## src/rtl/demux_1_8.sv

```systemverilog
// Registered 1-to-8 demultiplexer: steers i_a onto the o_code line chosen by
// i_sel_code; all other lines are low, so the output is one-hot or zero.
module demux_1_8 (
    input  logic       i_clk,
    input  logic       i_rst,
    input  logic       i_a,
    input  logic [2:0] i_sel_code,
    output logic [7:0] o_code
);

    logic [7:0] code_d;
    logic [7:0] code_q;

    // Next-state decode: at most one line carries i_a.
    always_comb begin
        code_d = 8'h00;
        if (i_a) begin
            case (i_sel_code)
                3'd0:    code_d = 8'h01;
                3'd1:    code_d = 8'h02;
                3'd2:    code_d = 8'h04;
                3'd3:    code_d = 8'h08;
                3'd4:    code_d = 8'h10;
                3'd5:    code_d = 8'h20;
                3'd6:    code_d = 8'h40;
                3'd7:    code_d = 8'h80;
                default: code_d = 8'h00;
            endcase
        end else begin
            code_d = 8'h00;
        end
    end

    // Output register; reset wins over any input on the same edge.
    always_ff @(posedge i_clk) begin
        if (i_rst) begin
            code_q <= 8'h00;
        end else begin
            code_q <= code_d;
        end
    end

    assign o_code = code_q;

endmodule

```

## config.mk

```make
export PLATFORM = asap7
export DESIGN_NAME = demux_1_8
export DESIGN_NICKNAME = d
export VERILOG_FILES = /design/src/rtl/demux_1_8.sv
export SDC_FILE = /design/constraint.sdc
export NUM_CORES = 1
export LEC_CHECK = 0
export ABC_CLOCK_PERIOD_IN_PS = 90
export BUFFER_PORTS_ARGS = -buffer_cell BUFx2_ASAP7_75t_R
export CAP_MARGIN = 20
export CORE_AREA = 1 1 5.1 5.3
export CORNER = TC
export CTS_CLUSTER_DIAMETER = 8
export CTS_CLUSTER_SIZE = 12
export DETAILED_ROUTE_END_ITERATION = 16
export DIE_AREA = 0 0 6.1 6.3
export GPL_ROUTABILITY_DRIVEN = 0
export PLACE_DENSITY_LB_ADDON = 0.05
export SYNTH_ARGS = -nofsm -noshare
export SYNTH_HDL_FRONTEND = slang
export SYNTH_SLANG_ARGS = --single-unit
```

## constraint.sdc

```tcl
# times in ps, capacitances in fF
create_clock -name i_clk -period 90 [get_ports i_clk]
set_input_delay 0 -clock i_clk [delete_from_list [all_inputs] [get_ports i_clk]]
set_output_delay 0 -clock i_clk [all_outputs]
set_load 1 [all_outputs]
```

==> results.cfg, run 1 <==
[run_status]
outcome = complete, but fails checks
violations = setup timing

[grt]
grt_pass1_wl_um = 132
track_usage_pct = 3.02
grt-busiest-layer = M3
use_m3_pct = 5.37
grt_max_degree = 9
grtUsagem4_pct = 3.10
grt_overflow = 0
grtUsagem2_pct = 4.00
grt_pass1_vias = 332

[clock_network]
clkTransAtPathRegs_ps = 15
cts_tree = built
cts_inserted_buffers = 3
cts_sinks = 8
cts_root_buf = BUFx2
htreeDepth = 1
cts_setup_buffers = 0
cts_buffer_depth = 2

[synth]
yosysMostFrequentCell = INVx1
netlist_area_um2 = 3.91
synthCells = 29
ys_seq_area_share_pct = 59.7
synth_flop_cell = DFFHQNx1
netlist.area_leader.share_pct = 59.7
synth.largest_area_cell = DFFHQNx1
synth-async-reset-ratio_pct = 0
yosysUniqueCellTypes = 8
synthTopCellsByArea = DFFHQNx1, AND5x1, INVx1
synth_commonest_cells = INVx1, DFFHQNx1, AND5x1
syn_area_per_cell_um2 = 0.135
yosys_warnings = 1
ys_seq_elements = 8
syn_nets = 35

[worst_setup_path]
worstSetupPathType = reg -> out
cp-start-kind = flip-flop
crit_fanout = 1
cp_data_required_time_ps = 90
arrival_ps = 114
critPathSlowestCell = DFFHQNx1
crit_path_end_kind = output pin
max_stage_delay_ps = 50
crit_chain = INVx1 -> BUFx3

[routing]
post-route-drc-count = 0
ant_nets = 0
first_pass_iters = 4
drt_wl_total_um = 77
drtIter0Drc = 5
wl_per_cell_um = 0.917
routed_via_density = 3.87
num_vias = 325

[timing]
hold-worst-slack_ps = 9.07
relSlewSlack_pct = 92.0
rsz0062_at_grt = true
worstMarginPinSlew_ps = 25.6
clock.fmax_mhz = 8760
period_needed_ps = 114
slew_violations = 0
hold_viol_final = 0
final-setup-viol-count = 8
timing.final.ws_setup_ps = -24.1
timing.final.crit_share_pct = 127

[die]
die_w_um = 6.10
pin_count = 14
core.rowCount = 15
coreArea_um2 = 16.4
die-area_um2 = 38.4
initial_core_util_pct = 23.8
die_h_um = 6.30

[power]
irDropWorstVdd_v = 0.00480
power_uw = 198
power.leakage_uw = 0.00588
power.density_nw_per_um2 = 29400

[layout]
fill_cells = 104
antenna-diode-count = 0
areaGrowthSynthToFinish_pct = 72.0
nNetsFinal = 62
largest_reg_flops = 8
drive_above_1_share_pct = 51.9

[placed_design]
io_buffers = 13

[job]
max_cap_viol_count = 0

[min_path]
hold_class = in -> reg
-- kinds of logic (layout without fill, tap and decap cells) --
group	Yosys count	count (layout)	share of synthesized area [%]
flops	8	8	59.7
simple gates	9	9	25.7
buf+inv	12	37	14.6
-- worst max-delay path, delay by kind of cell, from the launching register on --
family                 cells  cell delay [ps]
buffers and inverters      2               27
DFF                        1               50
-- cells in the final DEF, fill, tap and decap left out --
cell type / instances
BUFx2: 17
INVx1: 10
DFFHQNx1: 8
BUFx3: 8
AND5x1: 6
INVx2: 1
NOR2x1: 1
AND4x1: 1
INVx3: 1
AND4x2: 1
-- power breakdown --
part	total, uW	leakage (uW)	switching (uW)	internal, uW
combinational	21.8	0.00392	10.9	10.8
sequential	109	0.00176	0.448	108
clock	67.5	0.000205	33.5	34.0
-- per-layer routing --
metal  up-vias  routed length (um)
M1         147                   -
M2         153                  24
M3          18                  36
M4           7                  11
M5           0                   5
M6           0                   0
M7           -                   0
-- worst paths after layout --
kind	start	endpoint	slack [ps]	cells past startpoint
worst min-delay path	i_sel_code[1]	o_code[3]$_SDFF_PP0_	9	3
worst max-delay path	o_code[2]$_SDFF_PP0_	o_code[2]	-24	2
-- stage by stage --
stage                     worst slack (ps)  cells  setup TNS, ps  instance area (um2)  util [%]
after detailed placement             -6.91     72          -39.0                 5.73      34.9
after global placement               -6.24     72          -38.2                 5.73      34.9
after global routing                 -30.2     84           -229                 6.72      41.0
final                                -24.1     84           -187                 6.72      41.0
after CTS                            -25.8     84           -195                 6.72      41.0
after floorplan                       17.9     29              0                 3.91         -
-- what timing repair did --
item	4_1_cts	5_1_grt
endpoints found under the setup margin	8	8
hold buffers	9	0
endpoints found under the hold margin	8	0
gates resized for setup	8	0
pin swaps	0	0
-- layout make-up --
class,count,area (um2),share of cell area [%]
timing repair buffer,22,1.72,25.6
clock buffer,3,0.219,3.25
tap,30,0.875,13.0
sequential,8,2.33,34.7
inverter,12,0.569,8.46
multi-input combinational,9,1.01,15.0
Power figures use the tool's default switching activity.
==> run 2: changes to the inputs <==
Settings changed: BUFFER_PORTS_ARGS -buffer_cell BUFx2_ASAP7_75t_R to -buffer_cell BUFx4_ASAP7_75t_R, HOLD_SLACK_MARGIN set to 5.0, SLEW_MARGIN set to 15.
==> results.cfg, run 2 (synthesis results as in run 1) <==
[die]
coreArea_um2 = 16.4
die-area_um2 = 38.4
initial_core_util_pct = 23.8
core.rowCount = 15
pin_count = 14
die_w_um = 6.10
die_h_um = 6.30

[clock_network]
cts_tree = built
cts_root_buf = BUFx2
cts_sinks = 8
cts_buffer_depth = 2
cts_inserted_buffers = 3
clkTransAtPathRegs_ps = 15
htreeDepth = 1

[timing]
slew_violations = 0
timing.final.ws_setup_ps = -26.0
clock.fmax_mhz = 8620
period_needed_ps = 116
relSlewSlack_pct = 92.7
timing.final.crit_share_pct = 129
hold-worst-slack_ps = 5.92
rsz0062_at_grt = true
final-setup-viol-count = 8
worstMarginPinSlew_ps = 23.2
hold_viol_final = 0

[layout]
drive_above_1_share_pct = 50.9
post-route-util_pct = 42.8
fin_area_um2 = 7.03
fill_cells = 87
largest_reg_flops = 8
areaGrowthSynthToFinish_pct = 79.9
layout_common_cells = BUFx2, INVx1, DFFHQNx1, BUFx4f, AND5x1
layout_commonest_cell = BUFx2
nNetsFinal = 61
antenna-diode-count = 0
final_cells = 83

[placed_design]
post-place-ws_ps = -11.7
place_inst = 72
dpl.hpwl_um = 51.3
io_buffers = 13
dpl_cell_area_um2 = 6.11

[run_status]
violations = setup timing
outcome = complete, but fails checks

[power]
power.leakage_uw = 0.00652
pwr-share-comb_pct = 12.2
power.density_nw_per_um2 = 28400
clkPwrFrac_pct = 33.3
p_switching_uw = 43.8
p_int_uw = 155
irDropWorstVdd_v = 0.00490
seqPwrFrac_pct = 54.5
switching_share_pct = 22.0

[routing]
wl_per_cell_um = 0.819
ant_nets = 0
routed_via_density = 3.69
drtIter0Drc = 0
drt_wl_total_um = 68
first_pass_iters = 1
post-route-drc-count = 0
num_vias = 306

[min_path]
hold_class = in -> reg

[worst_setup_path]
cp-start-kind = flip-flop
crit_fanout = 1
crit_path_end_kind = output pin
cp_data_required_time_ps = 90
arrival_ps = 116
worstSetupPathType = reg -> out

[grt]
grt_pass1_wl_um = 121
grt_overflow = 0
grt_max_degree = 9
grt_pass1_vias = 310
track_usage_pct = 2.77

[job]
max_cap_viol_count = 0
==> run 2: worst paths after layout <==
kind / endpoint / startpoint / depth (start not counted)
worst max-delay path: o_code[0] / o_code[0]$_SDFF_PP0_ / 2
worst min-delay path: o_code[5]$_SDFF_PP0_ / i_rst / 3
==> run 2: power by group through the flow <==
stage | logic, uW | registers, uW | clock network (uW)
finish | 24.3 | 109 | 66.4
global route | 25.4 | 108 | 73.0
floorplan | 6.20 | 112 | 0
detailed placement | 19.5 | 112 | 0
global placement | 19.4 | 112 | 0
CTS | 23.5 | 109 | 67.5
==> run 2: layout make-up <==
class / count / area, um2 / share of cell area [%]
timing repair buffer: 21 / 2.03 / 28.8
multi-input combinational: 9 / 1.01 / 14.3
clock buffer: 3 / 0.219 / 3.11
sequential: 8 / 2.33 / 33.2
inverter: 12 / 0.569 / 8.09
tap: 30 / 0.875 / 12.4
==> run 2: layer usage <==
layer / GRT usage, % / up-vias / wire [um]
M1: - / 146 / -
M2: 4.12 / 133 / 21
M3: 4.07 / 20 / 28
M4: 3.33 / 7 / 14
M5: 2.72 / 0 / 5
M6: 0 / 0 / 0
M7: 0 / - / 0
==> run 2: what timing repair did <==
action,CTS,global route
endpoints found under the setup margin,8,8
resized for setup,8,0
hold endpoints to repair,8,1
hold buffers,7,1
setup buffers,0,0
==> run 2: through the flow <==
stage	power, uW	TNS [ps]
after floorplan	118	0
after global placement	131	-75.7
after detailed placement	131	-77.7
after CTS	200	-207
after global routing	207	-242
final	199	-201
==> run 2: worst max-delay path, stage by stage, from the launching register on <==
cell and delay [ps]:
DFFHQNx1 50, INVx1 11, BUFx4f 18
==> run 3: changes to the inputs <==
Settings changed: ABC_AREA set to 1, CTS_CLUSTER_SIZE 12 to 40.
==> results.cfg, run 3 <==
[die]
initial_core_util_pct = 27.6
core.rowCount = 15
coreArea_um2 = 16.4
pin_count = 14
die_h_um = 6.30
die-area_um2 = 38.4
die_w_um = 6.10

[power]
power_uw = 205
clkPwrFrac_pct = 32.6
irDropWorstVdd_v = 0.00594
pwr-share-comb_pct = 14.4
seqPwrFrac_pct = 53.0
p_int_uw = 157
power.density_nw_per_um2 = 27600
power.leakage_uw = 0.00656
switching_share_pct = 23.4
p_switching_uw = 48.0

[synth]
synthCells = 34
synth.largest_area_cell = DFFHQNx1
syn_area_per_cell_um2 = 0.133
synth-async-reset-ratio_pct = 0
yosys_warnings = 1
yosys.area_share.simple_pct = 36.0
ys_seq_elements = 8
synth-xor-area-share_pct = 0
synth_comb_area_leader = simple AND/OR/NAND/NOR gates
synthTopCellsByArea = DFFHQNx1, NOR2x1, NAND3x2
syn_nets = 40
yosysMostFrequentCell = INVx1
netlist.area_leader.share_pct = 51.4
synth_commonest_cells = INVx1, DFFHQNx1, NOR2x1
yosysUniqueCellTypes = 7
synth-compound-area-share_pct = 0
synth-adder-area-share_pct = 0
netlist_area_um2 = 4.53
ys_seq_area_share_pct = 51.4
synth_flop_cell = DFFHQNx1

[timing]
hold_viol_final = 0
relSlewSlack_pct = 89.8
period_needed_ps = 117
timing.final.crit_share_pct = 130
clock.fmax_mhz = 8580
timing.final.ws_setup_ps = -26.6
rsz0062_at_grt = true
final-setup-viol-count = 8
worstMarginPinSlew_ps = 32.7
slew_violations = 0
hold-worst-slack_ps = 5.60

[worst_setup_path]
arrival_ps = 117
max_stage_delay_ps = 50
critPathSlowestCell = DFFHQNx1
cp-start-kind = flip-flop
worstSetupPathType = reg -> out
crit_chain = INVx1 -> BUFx4f
startpoint = o_code[0]$_SDFF_PP0_
crit_fanout = 1
crit_family = flip-flops
cp_data_required_time_ps = 90
cp.buffers_inverters = 2
crit_path_end_kind = output pin

[grt]
grt_pass1_vias = 330
grt_max_degree = 5
grt_overflow = 0
track_usage_pct = 2.83
grt_pass1_wl_um = 126

[routing]
wl_per_cell_um = 0.771
num_vias = 282
drt_wl_total_um = 64
m2_length_um = 20
wl_m4_um = 7
ant_nets = 0
first_pass_iters = 1
post-route-drc-count = 0
dr_wl_m3_um = 28
drtIter0Drc = 0
routed_via_density = 3.40

[layout]
nNetsFinal = 61
areaGrowthSynthToFinish_pct = 64.0
drive_above_1_share_pct = 43.4
largest_reg_flops = 8
layout_common_cells = INVx1, NOR2x1, DFFHQNx1, BUFx4f, BUFx4
layout_commonest_cell = INVx1
antenna-diode-count = 0

[clock_network]
cts_buffer_depth = 2
clkTransAtPathRegs_ps = 15
cts_sinks = 8
cts_root_buf = BUFx2
cts_tree = built
htreeDepth = 1
cts_inserted_buffers = 3

[min_path]
hold_class = in -> reg
holdCritStartpoint = i_a

[placed_design]
dpl.hpwl_um = 60.1
io_buffers = 13

[run_status]
violations = setup timing
outcome = complete, but fails checks

[job]
max_cap_viol_count = 0
[run 3: power groups by stage]
stage,Clock (uW),Sequential [uW],Combinational [uW]
after floorplan,0,112,12.0
after global placement,0,112,28.5
after detailed placement,0,112,28.8
after CTS,68.9,109,29.9
after global routing,74.3,108,30.9
final,66.8,109,29.5
[run 3: cell families (layout without fill, tap and decap cells)]
group,count (synthesis),after routing
buf+inv,12,31
flops,8,8
simple gates,14,14
[run 3: cell type report]
type	count	area, um2
fill	93	8.97
sequential	8	2.33
timing repair buffer	16	1.81
multi-input combinational	14	1.63
tap	30	0.875
inverter	12	0.569
clock buffer	3	0.219
[run 3: path summary, 6_finish.rpt]
| check | endpoint | slack, ps | cells past startpoint |
|---|---|---|---|
| setup / recovery | o_code[0] | -27 | 2 |
| hold / removal | o_code[4]$_SDFF_PP0_ | 6 | 3 |
[run 3: per-layer routing]
| layer | vias up | part of all wire (%) | track usage [%] |
|---|---|---|---|
| M7 | - | 0 | 0 |
| M6 | 0 | 0 | 0 |
| M5 | 0 | 11 | 3.59 |
| M4 | 8 | 11 | 1.49 |
| M3 | 19 | 44 | 4.88 |
| M2 | 126 | 31 | 4.22 |
| M1 | 129 | - | - |
[run 3: worst min-delay path: cells and delay by family]
kind	cells	cell delay, ps
buffers and inverters	1	26
and+or+nand+nor	2	29
[run 3: stage by stage]
step | util (%) | setup TNS [ps] | setup WS [ps] | area (um2) | instances
detailed placement | 42.8 | -4.52 | -1.50 | 7.03 | 79
global route | 45.3 | -258 | -33.7 | 7.44 | 83
floorplan | - | 0 | 28.8 | 4.53 | 34
CTS | 45.3 | -219 | -28.9 | 7.44 | 83
finish | 45.3 | -207 | -26.6 | 7.44 | 83
global placement | 42.8 | -1.72 | -0.733 | 7.03 | 79
[run 3: what timing repair did]
| item | CTS | global route |
|---|---|---|
| setup buffers | 0 | 0 |
| hold buffers | 1 | 0 |
| endpoints found under the hold margin | 2 | 0 |
| gates resized for setup | 8 | 0 |
| endpoints found under the setup margin | 8 | 8 |
